**src/rtl/fetch_pkg.sv**
```systemverilog
// ============================================================================
//  Module  : fetch_pkg
//  Purpose : Shared types for the fetch controller and the PC next-address
//            mux: FSM state encoding, PC-source select encoding and the
//            squash-counter width.
//  Rev     : 1.0  initial release
// ============================================================================
`default_nettype none

package fetch_pkg;

    // Fetch controller FSM states
    typedef enum logic [1:0] {
        IDLE     = 2'b00,
        RUN      = 2'b01,
        REDIRECT = 2'b10
    } fetch_state_t;

    // Next-PC mux select, shared with the PC mux
    typedef enum logic [1:0] {
        PCSRC_PLUS4  = 2'b00,
        PCSRC_BRANCH = 2'b01,
        PCSRC_JALR   = 2'b10
    } pcsrc_t;

    // Squash counter width; holds FLUSH_DEPTH-1 for FLUSH_DEPTH up to 15
    localparam int unsigned c_SQUASH_CNT_W = 4;

    // jalr result wins over the branch/jal target when both are flagged
    function automatic pcsrc_t redirect_src(input logic jalr);
        return jalr ? PCSRC_JALR : PCSRC_BRANCH;
    endfunction

endpackage

`default_nettype wire

```
**src/rtl/fetch_perf_cnt.sv**
```systemverilog
// ============================================================================
//  Module  : fetch_perf_cnt
//  Purpose : Three free-running performance counters for the fetch
//            controller: accepted redirects, stall cycles, running cycles.
//            Counters wrap at 2^CNT_WIDTH and are cleared synchronously by
//            clr (which wins over any increment in the same cycle).
//  Ports   : clk, rst           clock / async active-high reset
//            clr                clear all counters
//            inc_redirect       count one accepted redirect
//            inc_stall          count one stall cycle
//            inc_cycle          count one running cycle
//            perf_redirects, perf_stalls, perf_cycles  counter values
//  Rev     : 1.0  initial release
// ============================================================================
`default_nettype none

module fetch_perf_cnt #(
    parameter int CNT_WIDTH = 32
) (
    input  logic                 clk,
    input  logic                 rst,
    input  logic                 clr,
    input  logic                 inc_redirect,
    input  logic                 inc_stall,
    input  logic                 inc_cycle,
    output logic [CNT_WIDTH-1:0] perf_redirects,
    output logic [CNT_WIDTH-1:0] perf_stalls,
    output logic [CNT_WIDTH-1:0] perf_cycles
);

    logic [CNT_WIDTH-1:0] r_redirects;
    logic [CNT_WIDTH-1:0] r_stalls;
    logic [CNT_WIDTH-1:0] r_cycles;

    always_ff @(posedge clk or posedge rst) begin
        if (rst) begin
            r_redirects <= '0;
            r_stalls    <= '0;
            r_cycles    <= '0;
        end else if (clr) begin
            r_redirects <= '0;
            r_stalls    <= '0;
            r_cycles    <= '0;
        end else begin
            if (inc_redirect) r_redirects <= r_redirects + 1'b1;
            if (inc_stall)    r_stalls    <= r_stalls + 1'b1;
            if (inc_cycle)    r_cycles    <= r_cycles + 1'b1;
        end
    end

    assign perf_redirects = r_redirects;
    assign perf_stalls    = r_stalls;
    assign perf_cycles    = r_cycles;

endmodule

`default_nettype wire

```
**src/rtl/fetch_ctrl.sv**
```systemverilog
// ============================================================================
//  Module  : fetch_ctrl
//  Purpose : Fetch sequencing. Selects the next-PC source each cycle and
//            produces PC-enable, F/D stall and F/D, D/E flush controls from
//            execute-stage redirects, load-use hazards and imem readiness.
//            Outputs are Mealy (state + current inputs) so the PC mux sees
//            a redirect in the same cycle it resolves.
//  Config  : `define FETCH_CTRL_PERF_CNT_EN adds perf_redirects, perf_stalls
//            and perf_cycles (CNT_WIDTH bits each).
//  Ports   : clk, rst                 clock / async active-high reset
//            trigger                  run enable (low holds core at PC 0)
//            valid_e, branch_taken_e,
//            jal_e, jalr_e            execute-stage redirect sources
//            load_use                 load-use hazard from hazard unit
//            imem_ready               instruction memory data valid
//            pcsrc                    next-PC select (00 +4, 01 imm, 10 jalr)
//            pc_en                    PC register write enable
//            stall_d                  hold F/D register
//            flush_d, flush_e         clear F/D, D/E registers
//            running                  FSM active (RUN/REDIRECT) with trigger
//  Rev     : 1.0  initial release
// ============================================================================
`default_nettype none

module fetch_ctrl
    import fetch_pkg::*;
#(
    parameter int FLUSH_DEPTH = 2
`ifdef FETCH_CTRL_PERF_CNT_EN
    ,
    parameter int CNT_WIDTH   = 32
`endif
) (
    input  logic       clk,
    input  logic       rst,
    input  logic       trigger,
    input  logic       valid_e,
    input  logic       branch_taken_e,
    input  logic       jal_e,
    input  logic       jalr_e,
    input  logic       load_use,
    input  logic       imem_ready,
    output logic [1:0] pcsrc,
    output logic       pc_en,
    output logic       stall_d,
    output logic       flush_d,
    output logic       flush_e,
    output logic       running
`ifdef FETCH_CTRL_PERF_CNT_EN
    ,
    output logic [CNT_WIDTH-1:0] perf_redirects,
    output logic [CNT_WIDTH-1:0] perf_stalls,
    output logic [CNT_WIDTH-1:0] perf_cycles
`endif
);

    localparam logic [c_SQUASH_CNT_W-1:0] c_CNT_LOAD =
        c_SQUASH_CNT_W'(FLUSH_DEPTH - 1);

    fetch_state_t                r_state;
    fetch_state_t                w_next_state;
    logic [c_SQUASH_CNT_W-1:0]   r_cnt;
    logic [c_SQUASH_CNT_W-1:0]   w_next_cnt;
    pcsrc_t                      w_pcsrc;
    logic                        w_redirect;
    logic                        w_redirect_acc;

    assign w_redirect = valid_e & (branch_taken_e | jal_e | jalr_e);

    always_ff @(posedge clk or posedge rst) begin
        if (rst) begin
            r_state <= IDLE;
            r_cnt   <= '0;
        end else begin
            r_state <= w_next_state;
            r_cnt   <= w_next_cnt;
        end
    end

    always_comb begin
        // Idle/reset output set; active states override below
        w_next_state   = r_state;
        w_next_cnt     = r_cnt;
        w_pcsrc        = PCSRC_PLUS4;
        w_redirect_acc = 1'b0;
        pc_en          = 1'b0;
        stall_d        = 1'b0;
        flush_d        = 1'b1;
        flush_e        = 1'b1;
        running        = 1'b0;

        case (r_state)
            IDLE: begin
                // First fetch after trigger comes from PC 0, so the PC is
                // not advanced here.
                if (trigger) begin
                    w_next_state = RUN;
                end
            end

            RUN, REDIRECT: begin
                if (!trigger) begin
                    w_next_state = IDLE;
                    w_next_cnt   = '0;
                end else begin
                    running = 1'b1;
                    flush_d = 1'b0;
                    flush_e = 1'b0;
                    // Redirects are only honoured in RUN; in REDIRECT they
                    // come from wrong-path instructions being squashed.
                    // A redirect writes the PC even without imem_ready: the
                    // pending fetch is dropped by flush_d.
                    if (r_state == RUN && w_redirect) begin
                        w_redirect_acc = 1'b1;
                        w_pcsrc        = redirect_src(jalr_e);
                        pc_en          = 1'b1;
                        flush_d        = 1'b1;
                        flush_e        = 1'b1;
                        if (FLUSH_DEPTH > 1) begin
                            w_next_state = REDIRECT;
                            w_next_cnt   = c_CNT_LOAD;
                        end
                    end else if (load_use) begin
                        stall_d = 1'b1;
                        flush_e = 1'b1;
                    end else if (!imem_ready) begin
                        stall_d = 1'b1;
                    end else begin
                        pc_en = 1'b1;
                        // Squash window only advances on real fetches
                        if (r_state == REDIRECT) begin
                            if (r_cnt <= c_SQUASH_CNT_W'(1)) begin
                                w_next_cnt   = '0;
                                w_next_state = RUN;
                            end else begin
                                w_next_cnt = r_cnt - 1'b1;
                            end
                        end
                    end
                end
            end

            default: begin
                w_next_state = IDLE;
                w_next_cnt   = '0;
            end
        endcase
    end

    assign pcsrc = w_pcsrc;

`ifdef FETCH_CTRL_PERF_CNT_EN
    logic w_perf_clr;

    // Counters restart whenever the controller drops back to IDLE
    assign w_perf_clr = (r_state != IDLE) && (w_next_state == IDLE);

    fetch_perf_cnt #(
        .CNT_WIDTH (CNT_WIDTH)
    ) u_perf_cnt (
        .clk            (clk),
        .rst            (rst),
        .clr            (w_perf_clr),
        .inc_redirect   (w_redirect_acc),
        .inc_stall      (stall_d),
        .inc_cycle      (running),
        .perf_redirects (perf_redirects),
        .perf_stalls    (perf_stalls),
        .perf_cycles    (perf_cycles)
    );
`else
    logic w_unused_redirect_acc;
    assign w_unused_redirect_acc = w_redirect_acc;
`endif

endmodule

`default_nettype wire

```
**config.mk**
```make
export PLATFORM = ihp-sg13g2
export DESIGN_NAME = fetch_ctrl
export DESIGN_NICKNAME = d
export VERILOG_FILES = /design/src/rtl/fetch_pkg.sv /design/src/rtl/fetch_perf_cnt.sv /design/src/rtl/fetch_ctrl.sv
export SDC_FILE = /design/constraint.sdc
export NUM_CORES = 1
export LEC_CHECK = 0
export BUFFER_PORTS_ARGS = -buffer_cell sg13g2_buf_1
export CORE_AREA = 25 25 88 91
export DETAILED_ROUTE_END_ITERATION = 16
export DIE_AREA = 0 0 113 116
export GPL_TIMING_DRIVEN = 1
export REMOVE_ABC_BUFFERS = 1
export SYNTH_ARGS = -nofsm -noshare
export SYNTH_HDL_FRONTEND = slang
export SYNTH_SLANG_ARGS = --single-unit
```
**constraint.sdc**
```tcl
create_clock -name clk -period 1.2 [get_ports clk]
set_clock_uncertainty 0.2 [all_clocks]
set_input_delay 0.24 -clock clk [delete_from_list [all_inputs] [get_ports clk]]
set_output_delay 0.24 -clock clk [all_outputs]
set_load 0.005 [all_outputs]
```
After elaboration in Yosys (flattened, before gate mapping)
Cells that the tools add are included.
W data, S select, Z words.

storage, ports and cells
  word-level logic and storage cells = 58
  output and inout port bits = 7
  register bits = 6

operators by class
  magnitude comparators = 1
  bitwise gates (word level) = 4
  add/sub/neg operators = 1
  reduce and logical (&&, ||, !) cells = 5
  multiplexer cells = 38
  equal/unequal tests = 7

operators with widths
  kind                   count
  $mux W4                6
  $mux W2                11
  $mux W1                19
  $ne A4 B4 Y1 const B   4
  $pmux W4 S2            1
  $reduce_and A5 Y1      1
  $le A4 B1 Y1 const B   1
  $pmux W2 S2            1
  $reduce_and A4 Y1      1
  $sub A4 B1 Y4 const B  1
  $eq A2 B1 Y1 const B   1
  $eq A2 B2 Y1 const B   1
  $logic_not A2 Y1       1
  $ne A2 B2 Y1 const B   1
  $or A1 B1 Y1           2
  $reduce_or A2 Y1       1
  $and A1 B1 Y1          1
  $logic_and A1 B1 Y1    1
  $not A1 Y1             1

Depth between registers and ports, before layout
Gate-level depths: netlist of the first run.

  depth after elaboration = 8
  depth in mapped cells = 5

Worst setup path after synthesis of the first run
OpenSTA, ideal clock, no wires.

  path type = flip-flop to output port
  from = register r_state[1]
  to = output flush_e
  stages on the path, launching flop included = 6
  setup slack = 84 ps
  path buffers = 0
  arrival time = 676 ps
  path through = dfrbpq_1 > xnor2_1 > nand2b_2 > inv_1 > nand2_1 > or2_1

on the way
  cells in the longest elaborated chain, start to end = 5
  elaborated cells between the ends (all ways) = 7
  classes of those cells = eq/ne: 2; mux: 3; reduce/logical: 2

ends and longest elaborated chain
  item                    line                                 text
  start, declared         fetch_ctrl.sv:60                     fetch_state_t r_state;
  start signal, assigned  fetch_ctrl.sv:75                     r_state <= w_next_state;
  $eq A2 B1 Y1            fetch_ctrl.sv:92, fetch_ctrl.sv:113
  $logic_and A1 B1 Y1     fetch_ctrl.sv:113                    if (r_state == RUN && w_redirect) begin
  $mux W1                 fetch_ctrl.sv:113
  $mux W1                 fetch_ctrl.sv:102                    if (!trigger) begin
  $mux W1 (*)             fetch_ctrl.sv:92                     case (r_state)
  end, declared           fetch_ctrl.sv:47                     output logic flush_e,

Every way passes the cells marked *; elsewhere a longest branch is shown, timed or not.

Final worst setup path of the first run
  from = register r_state[1]
  to = output stall_d

on the way
  cells in the longest elaborated chain, start to end = 5
  elaborated cells between the ends (all ways) = 7
  classes of those cells = eq/ne: 2; mux: 3; reduce/logical: 2

ends and longest elaborated chain
  item                 line                                 text
  $eq A2 B1 Y1         fetch_ctrl.sv:92, fetch_ctrl.sv:113
  $logic_and A1 B1 Y1  fetch_ctrl.sv:113
  $mux W1              fetch_ctrl.sv:113
  $mux W1              fetch_ctrl.sv:102
  $mux W1 (*)          fetch_ctrl.sv:92
  end, declared        fetch_ctrl.sv:45                     output logic stall_d,

Marked as above.

==> out/results.ini, run 1 <==
[setup_path]
crit_type = register to output port
critPathLaunchType = register
setup.worst_path.start = r_state[1]
reg2reg_from = r_state[1]
cp-end-kind = output port
rr_worst_depth = 6
r2r_end = r_cnt[0]
path_max_fanout = 3
cp.arrival_ns = 0.83
regToRegSetupSlack_ns = -0.07
required_ns = 0.76

[cts]
clk_latency_ns = 0.14
htree_levels = 1
cts-root-buf = buf_2
path_clk_slew_ns = 0.04
postCtsHoldBufs = 0
cts_inserted_buffers = 3
cts_buffer_depth = 2
cts_tree = built
clock-sinks = 6

[synth]
ys_seq_elements = 6
synthMuxAreaShare_pct = 2.331
ys_types = 22
synth-simple-area-share_pct = 41.72
syn_area_sq_um = 778.4
synth_comb_area_leader = simple AND/OR/NAND/NOR gates
yosys_warnings = 1
syn_area_per_cell_sq_um = 13.66
netlist_instances = 57
synth_compound_area_share_pct = 12.12
ys_seq_area_share_pct = 37.76
synth-xor-area-share_pct = 1.865

[status]
status = finished, violations left
violations = negative setup slack

[routing]
via_count = 503
drtAntennaViolNets = 0
first_iter_violations = 54
drc = 0
first_pass_iters = 4
wl_per_cell_um = 21.26
drt_wl_total_um = 1998
via_per_inst = 5.351

[sta]
hold_viol_final = 0
layout_min_cycle_time_ns = 1.267
worst_slew_pin_slew_ns = 0.2442
setup_ws_ns = -0.06652
rsz0062_at_grt = yes
drv_fanout = 0
slew_violations = 0
period_share_pct = 105.5
slew_headroom_pct = 90.26
timing.hold.ws_ns = 0.09153
setup_viol = 10
fin_setup_tns_ns = -0.4591
fmax_mhz = 789.6

[layout]
syn2layout_area_growth_pct = 47.55
finalNonFillerCells = 94
diodes = 0
nets = 105
final_util_pct = 28.64
design_area_sq_um = 1149
drive_gt1_share_pct = 29.79
fillCellCount = 295
final_common_cell = buf_1
final_cell_mix = 22 x buf_1, 12 x buf_2, 5 x inv_1

[grt]
grt_pass1_wl_um = 3376
grt_max_degree = 8
overflow = 0
antenna_found_initial = 0
grt_usage_pct = 2.372
grt_pass1_vias = 535

[placed_design]
dpl_cell_area_sq_um = 988.8
dpl.hpwl_um = 1666
pre_cts_ws_ns = -0.06205
io_buffers = 15
dp.cells = 85
place.gp.congestion = 0.4950

[floorplanning]
num_tap_cells = 0
num_io_pins = 16
core_area_sq_um = 4010
dieArea_sq_um = 13110
placementRows = 17
die_w_um = 113
start_util_pct = 19.41
fp.dieH_um = 116

[pwr]
p_leak_nw = 180.6
powerDensity_nw_per_um2 = 436.1
irDropWorstVdd_v = 0.001519
totalPowerFinal_uw = 500.8

[worst_hold_path]
hold_depth = 2
hold_end = r_cnt[3]
hp-class = register to register
hp-start = r_cnt[3]

[flow_run]
maxCapViolations = 0

[synth_stat cells]
cell type	number	area (sq um)
a21o_1	1	12.70
a21oi_1	6	54.43
and2_1	2	18.14
and3_1	1	12.70
dfrbpq_1	6	293.9
inv_1	6	32.66
mux2_1	1	18.14
nand2_1	3	21.77
nand2b_1	1	9.072
nand2b_2	1	14.52
nand3_1	2	18.14
nand3b_1	2	25.40
nand4_1	1	10.89
nor2_1	4	29.03
nor2b_1	4	36.29
nor3_1	5	45.36
nor3_2	1	16.33
o21ai_1	3	27.22
or2_1	2	18.14
or2_2	1	10.89
or3_1	3	38.10
xnor2_1	1	14.52
[power by group]
part           total [mW]  internal (mW)  switching (mW)
logic               0.124         0.0688          0.0548
registers           0.288          0.282         0.00557
clock network      0.0896         0.0489          0.0405
total               0.501          0.400           0.101
[registers in the layout, summed over array words and instances, names as in the netlist]
signal	flops
r_cnt	4
r_state	2
[timing repair]
item                                    CTS  global route
setup buffers                             6             1
endpoints found under the setup margin    7            13
resized for setup                        14             9
endpoints found under the hold margin     0             0
pin swaps                                 5             2
[metal layers]
metal / vias up / routed length, um / GRT usage (%)
Metal2: 221 / 1205 / 6.681
Metal4: 0 / 26 / 0
Metal3: 8 / 765 / 3.163
Metal1: 274 / - / -
Metal5: - / 0 / 0
[layout make-up]
type                            instances  area, sq um  area share (%)
Sequential cell                         6        297.6           25.91
Inverter                                6        34.47           3.002
Multi-Input combinational cell         45        486.3           42.34
Timing Repair Buffer                   34        303.0           26.38
Clock buffer                            3        27.22           2.370
[critical path: stages, from the launching register on]
cell      delay [ns]
dfrbpq_2        0.20
nand3b_1        0.12
buf_2           0.10
nor2_2          0.06
buf_2           0.09
nor3_2          0.03
buf_2           0.09
[cell families after synthesis]
kind of cell              after synthesis
buffers and inverters                   6
xor gates and xnor gates                1
AOI/OAI and AO/OA                      10
DFF                                     6
and+or+nand+nor                        33
muxes                                   1
[worst max path at each step]
stage               end  slack [ns]
2_1_floorplan   flush_e        0.08
3_3_place_gp    flush_e       -0.03
3_5_place_dp    flush_e       -0.06
4_1_cts         flush_e       -0.06
5_1_grt        r_cnt[0]       -0.16
6_report        stall_d       -0.07
Power figures use the tool's default switching activity.
==> inputs of run 2 (changes only) <==
Settings changed: GPL_TIMING_DRIVEN 1 to 0.
==> run 2 against run 1 <==
Against the previous run: the run still ends with negative setup slack unresolved; count of clock-buffer cells in the layout did not move; final cell count fell by 4.3%; fmax shrank 2.6%; non-clock buffer count fell by 4; combinational power down 9.7%; sequential power hardly changed; via count shrank 0.80%; first-iteration DRC count is 3.7% lower; routed wire length up 5.0%; utilization fell by 1.4 points; flip-flop and latch count did not move; highest routed layer unchanged.
==> out/results.ini, run 2 (synthesis results as in run 1) <==
[setup_path]
cp_cell_sequence = nand3b_1 > buf_2 > nor2_2 > buf_2 > nor3_2 > buf_2
crit_top_cell = buf_2
required_ns = 0.76  ; about the same
crit_type = register to output port
reg2reg_from = r_state[1]
slowest_delay_ns = 0.20  ; about the same
cpMaxStageDelayCell = dfrbpq_2
regToRegSetupSlack_ns = -0.06  ; about the same
r2r_end = r_cnt[2]
path_max_fanout = 4  ; +1
rr_worst_depth = 7  ; +1
cp-end-kind = output port
cp.arrival_ns = 0.86  ; +0.03 ns
critPathLaunchType = register

[pwr]
p_comb_share_pct = 22.7  ; -2.0 points
p_leak_nw = 182.9  ; +1.2%
swShare_pct = 20.72  ; +0.58 points
clockPowerShare_pct = 18.9  ; +1.0 points
irDropWorstVdd_v = 0.002181  ; +44%
p_sw_uw = 102.4  ; +1.5%
powerDensity_nw_per_um2 = 451.5  ; +3.5%
seq_power_share_pct = 58.4  ; +1.0 points
internal-power_uw = 391.4  ; -2.1%

[cts]
cts_buffer_depth = 2  ; unchanged
htree_levels = 1  ; unchanged
path_clk_slew_ns = 0.04  ; about the same
cts_inserted_buffers = 3  ; unchanged
clock-sinks = 6  ; unchanged
cts_tree = built
clk_latency_ns = 0.14  ; about the same
cts-root-buf = buf_2

[worst_hold_path]
hp-class = register to register
hp-start = r_cnt[3]
hold_end = r_cnt[3]
hold_depth = 2  ; unchanged

[flow_run]
maxCapViolations = 0  ; unchanged

[placed_design]
dpl_cell_area_sq_um = 887.2  ; -10%
io_buffers = 15  ; unchanged
pre_cts_ws_ns = -0.1391  ; -0.07701 ns
place.gp.congestion = 0.4782  ; -3.4%
dpl.hpwl_um = 1506  ; -9.6%

[floorplanning]
core_area_sq_um = 4010  ; unchanged
num_io_pins = 16  ; unchanged
fp.dieH_um = 116  ; unchanged
die_w_um = 113  ; unchanged
dieArea_sq_um = 13110  ; unchanged
start_util_pct = 19.41  ; unchanged
num_tap_cells = 0  ; unchanged
placementRows = 17  ; unchanged

[sta]
drv_fanout = 0  ; unchanged
period_share_pct = 108.4  ; +2.8 points
rsz0062_at_grt = yes
fmax_mhz = 769.0  ; -2.6%
setup_viol = 10  ; unchanged
layout_min_cycle_time_ns = 1.300  ; +0.03380 ns
setup_ws_ns = -0.1003  ; -0.03380 ns
hold_viol_final = 0  ; unchanged
worst_slew_pin_slew_ns = 0.2056  ; -0.03856 ns
timing.hold.ws_ns = 0.1122  ; +0.02071 ns
slew_headroom_pct = 91.80  ; +1.5 points
slew_violations = 0  ; unchanged

[routing]
drt_wl_total_um = 2098  ; +5.0%
drc = 0  ; unchanged
dr_wl_metal4_um = 23  ; -12%
first_pass_iters = 4  ; unchanged
wl_metal3_um = 776  ; +1.4%
metal2_length_um = 1297  ; +7.6%
first_iter_violations = 52  ; -3.7%
via_count = 499  ; -0.80%
via_per_inst = 5.544  ; +3.6%
drtAntennaViolNets = 0  ; unchanged
wl_per_cell_um = 23.31  ; +9.7%

[layout]
final_cell_mix = 18 x buf_1, 14 x buf_2, 5 x a21oi_1, 5 x inv_1
final_util_pct = 27.29  ; -1.4 points
syn2layout_area_growth_pct = 40.56
nets = 101  ; -3.8%
fillCellCount = 300  ; +1.7%
final_common_cell = buf_1
largest_reg_flops = 4  ; unchanged
diodes = 0  ; unchanged
regArea_sq_um = 297.6  ; unchanged
design_area_sq_um = 1094  ; -4.7%
top_register = r_cnt
reg.largest.list = r_cnt x4, r_state x2
multi_input_area_sq_um = 480.8  ; -1.1%
drive_gt1_share_pct = 30.00  ; +0.21 points

[grt]
grt_usage_pct = 2.419  ; +0.047 points
grt_pass1_wl_um = 3448  ; +2.1%
grt_max_degree = 8  ; unchanged
overflow = 0  ; unchanged
grt_pass1_vias = 539  ; +0.75%
antenna_found_initial = 0  ; unchanged

[status]
violations = negative setup slack
status = finished, violations left

run 2: timing repair:
action | 4_1_cts | 5_1_grt
hold buffers | 0 | 0
gates resized for setup | 14 | 9
setup endpoints to repair | 8 | 13
pin swaps | 9 | 4
endpoints found under the hold margin | 0 | 0
setup buffers | 14 | 4
run 2: layer usage:
metal	vias up	track usage, %	part of all wire (%)
Metal5	-	0	0
Metal4	0	0	1.1
Metal1	266	-	-
Metal2	223	6.716	62
Metal3	10	3.303	37
run 2: metrics by stage:
stage / cells / setup TNS, ns / power, mW
3_3_place_gp: 72 / -0.3378 / 0.3628
6_report: 90 / -0.5744 / 0.4940
5_1_grt: 90 / -1.570 / 0.5222
3_5_place_dp: 72 / -0.4142 / 0.3640
2_1_floorplan: 57 / 0 / 0.3358
4_1_cts: 89 / -0.5232 / 0.4823
run 2: power groups by stage:
stage               Combinational, mW  Sequential [mW]  Clock, mW
global route                    0.125            0.289      0.108
finish                          0.112            0.289     0.0931
CTS                            0.0987            0.288     0.0955
global placement               0.0722            0.291          0
detailed placement             0.0733            0.291          0
floorplan                      0.0472            0.289          0
run 2: how the worst max path moves through the flow:
stage	slack [ns]	end	from	depth (start not counted)
6_report	-0.10	stall_d	r_state[1]	6
5_1_grt	-0.17	stall_d	r_state[1]	6
4_1_cts	-0.1	stall_d	r_state[0]	5
3_5_place_dp	-0.14	pcsrc[1]	valid_e	5
3_3_place_gp	-0.14	pcsrc[1]	valid_e	5
2_1_floorplan	0.08	flush_e	r_state[1]	5
run 2: critical path, delay by kind of cell (launching register included):
family	cells	cell delay [ns]
DFF	1	0.20
buffers and inverters	3	0.29
and+or+nand+nor	3	0.23
run 2: cell type report:
type	instances	area share [%]
multi-input cells	45	43.95
repair buffers	30	23.22
clock buffers	3	2.488
flip-flops and latches	6	27.20
inverters	6	3.151
==> inputs of run 3 (changes only) <==
Settings changed: BUFFER_PORTS_ARGS -buffer_cell sg13g2_buf_1 to not set, CAP_MARGIN set to 20, DONT_BUFFER_PORTS set to 1.
==> run 3 against run 2 <==
Against the previous run: the flow still finishes with violations (negative setup slack); routed wire length down 3.5%; global-route usage shrank 0.16 points; clock power rose by 0.5%; combinational power fell by 22%; setup slack better by 0.022 ns; via count decreased by 8.8%; sequential share of layout area is 3.5 points higher; sequential power is essentially flat; utilization shrank 3.1 points; flip-flop and latch count unchanged; count of clock-buffer cells in the layout did not move; critical path type unchanged; critical endpoint is now flush_e; largest cell class unchanged; largest power group unchanged.
==> out/results.ini, run 3 (synthesis results as in run 1) <==
[cts]
cts_tree = built
clk_latency_ns = 0.15  ; about the same
cts_buffer_depth = 2  ; unchanged
path_clk_slew_ns = 0.04  ; about the same
clock-sinks = 6  ; unchanged
cts_inserted_buffers = 3  ; unchanged
htree_levels = 1  ; unchanged
cts-root-buf = buf_2

[floorplanning]
core_area_sq_um = 4010  ; unchanged
dieArea_sq_um = 13110  ; unchanged
num_tap_cells = 0  ; unchanged
die_w_um = 113  ; unchanged
fp.dieH_um = 116  ; unchanged
placementRows = 17  ; unchanged
num_io_pins = 16  ; unchanged
start_util_pct = 19.41  ; unchanged

[routing]
drt_wl_total_um = 2025  ; -3.5%
first_pass_iters = 4  ; unchanged
via_count = 455  ; -8.8%
via_per_inst = 5.987  ; +8.0%
drc = 0  ; unchanged
drtAntennaViolNets = 0  ; unchanged
wl_per_cell_um = 26.64  ; +14%
first_iter_violations = 59  ; +13%

[sta]
hold_viol_final = 0  ; unchanged
fmax_mhz = 782.6  ; +1.8%
slew_headroom_pct = 91.80  ; about the same
drv_fanout = 0  ; unchanged
worst_slew_pin_slew_ns = 0.2057  ; +0.00005150 ns
setup_ws_ns = -0.07783  ; +0.02249 ns
layout_min_cycle_time_ns = 1.278  ; -0.02249 ns
rsz0062_at_grt = yes
setup_viol = 8  ; -2
fin_setup_tns_ns = -0.4019  ; +0.1725 ns
timing.hold.ws_ns = 0.02452  ; -0.08771 ns
period_share_pct = 106.5  ; -1.9 points
slew_violations = 0  ; unchanged

[setup_path]
setup.worst_path.start = r_state[1]
required_ns = 0.76  ; about the same
slowest_delay_ns = 0.20  ; about the same
r2r_end = r_cnt[0]
cp.arrival_ns = 0.84  ; -0.02 ns
crit_type = register to output port
reg2reg_from = r_state[1]
cp_cell_sequence = nand3b_1 > or2_2 > nand2_2 > or2_1
regToRegSetupSlack_ns = -0.06  ; about the same
cpMaxStageDelayCell = dfrbpq_2
rr_worst_depth = 5  ; -2
cp-end-kind = output port
path_max_fanout = 4  ; unchanged
critPathLaunchType = register

[placed_design]
io_buffers = 0  ; -15
dp.cells = 57  ; -21%
dpl.hpwl_um = 1445  ; -4.1%
place.gp.congestion = 0.4864  ; +1.7%

[worst_hold_path]
hold_depth = 2  ; unchanged
hp-start = trigger
hp-class = input pin to register
hold_end = r_state[1]

[status]
violations = negative setup slack
status = finished, violations left

[layout]
top_register = r_cnt
drive_gt1_share_pct = 22.37  ; -7.6 points
diodes = 0  ; unchanged
nets = 87  ; -14%
final_util_pct = 24.16  ; -3.1 points
final_common_cell = buf_1
finalNonFillerCells = 76  ; -16%
final_cell_mix = 13 x buf_1, 5 x a21oi_1, 5 x inv_1, 5 x buf_2
largest_reg_flops = 4  ; unchanged
syn2layout_area_growth_pct = 24.48
reg.largest.list = r_cnt x4, r_state x2

[pwr]
p_leak_nw = 189.9  ; +3.8%
powerDensity_nw_per_um2 = 484.3  ; +7.3%
clockPowerShare_pct = 19.9  ; +1.0 points
p_comb_share_pct = 18.7  ; -4.0 points
totalPowerFinal_uw = 469.2  ; -5.0%
seq_power_share_pct = 61.4  ; +3.0 points
irDropWorstVdd_v = 0.001298  ; -40%
p_sw_uw = 95.23  ; -7.0%
internal-power_uw = 373.8  ; -4.5%
swShare_pct = 20.29  ; -0.43 points

[grt]
grt_pass1_vias = 460  ; -15%
grt_max_degree = 8  ; unchanged
grt_usage_pct = 2.254  ; -0.16 points
antenna_found_initial = 0  ; unchanged
overflow = 0  ; unchanged
grt_pass1_wl_um = 3060  ; -11%

[flow_run]
maxCapViolations = 0  ; unchanged

run 3: power by group through the flow:
stage	clock, mW	sequential, mW	combinational [mW]
floorplan	0	0.289	0.0472
global placement	0	0.291	0.0576
detailed placement	0	0.291	0.0585
CTS	0.0949	0.288	0.0819
global route	0.105	0.289	0.0977
finish	0.0936	0.288	0.0877
run 3: stage by stage:
step | area [sq um] | worst slack, ns
floorplan | 778.4 | 0.08433
detailed placement | 778.4 | -0.07912
CTS | 938.0 | -0.07003
finish | 968.9 | -0.07783
global placement | 778.4 | -0.06367
global route | 968.9 | -0.1479
run 3: final cells by class:
| cell class | count | area [sq um] |
|---|---|---|
| clock buffers | 3 | 27.22 |
| fillers | 294 | 3041 |
| inverters | 6 | 34.47 |
| multi-input cells | 45 | 480.8 |
| flip-flops and latches | 6 | 297.6 |
| repair buffers | 16 | 128.8 |
run 3: what timing repair did:
| item | in CTS | in global routing |
|---|---|---|
| resized for setup | 7 | 3 |
| endpoints found under the hold margin | 1 | 0 |
| pin swaps | 9 | 11 |
| hold buffers | 1 | 0 |
| endpoints found under the setup margin | 8 | 10 |
| setup buffers | 15 | 4 |
run 3: metal layers:
| layer | global-route usage (%) | wire, um | up-vias |
|---|---|---|---|
| Metal4 | 0 | 35 | 0 |
| Metal3 | 3.191 | 772 | 8 |
| Metal1 | - | - | 238 |
| Metal5 | 0 | 0 | - |
| Metal2 | 6.118 | 1216 | 209 |
run 3: worst max path at each step:
stage	slack [ns]	cells after the start	to
after floorplan	0.08	5	flush_e
after global placement	-0.06	5	flush_e
after detailed placement	-0.08	5	flush_e
after CTS	-0.07	4	flush_e
after global routing	-0.15	4	flush_e
final	-0.08	4	flush_e
run 3: worst max-delay path: cells and delay by family, from the launching register on:
kind,cells,cell delay (ns)
simple gates,4,0.49
flops,1,0.20
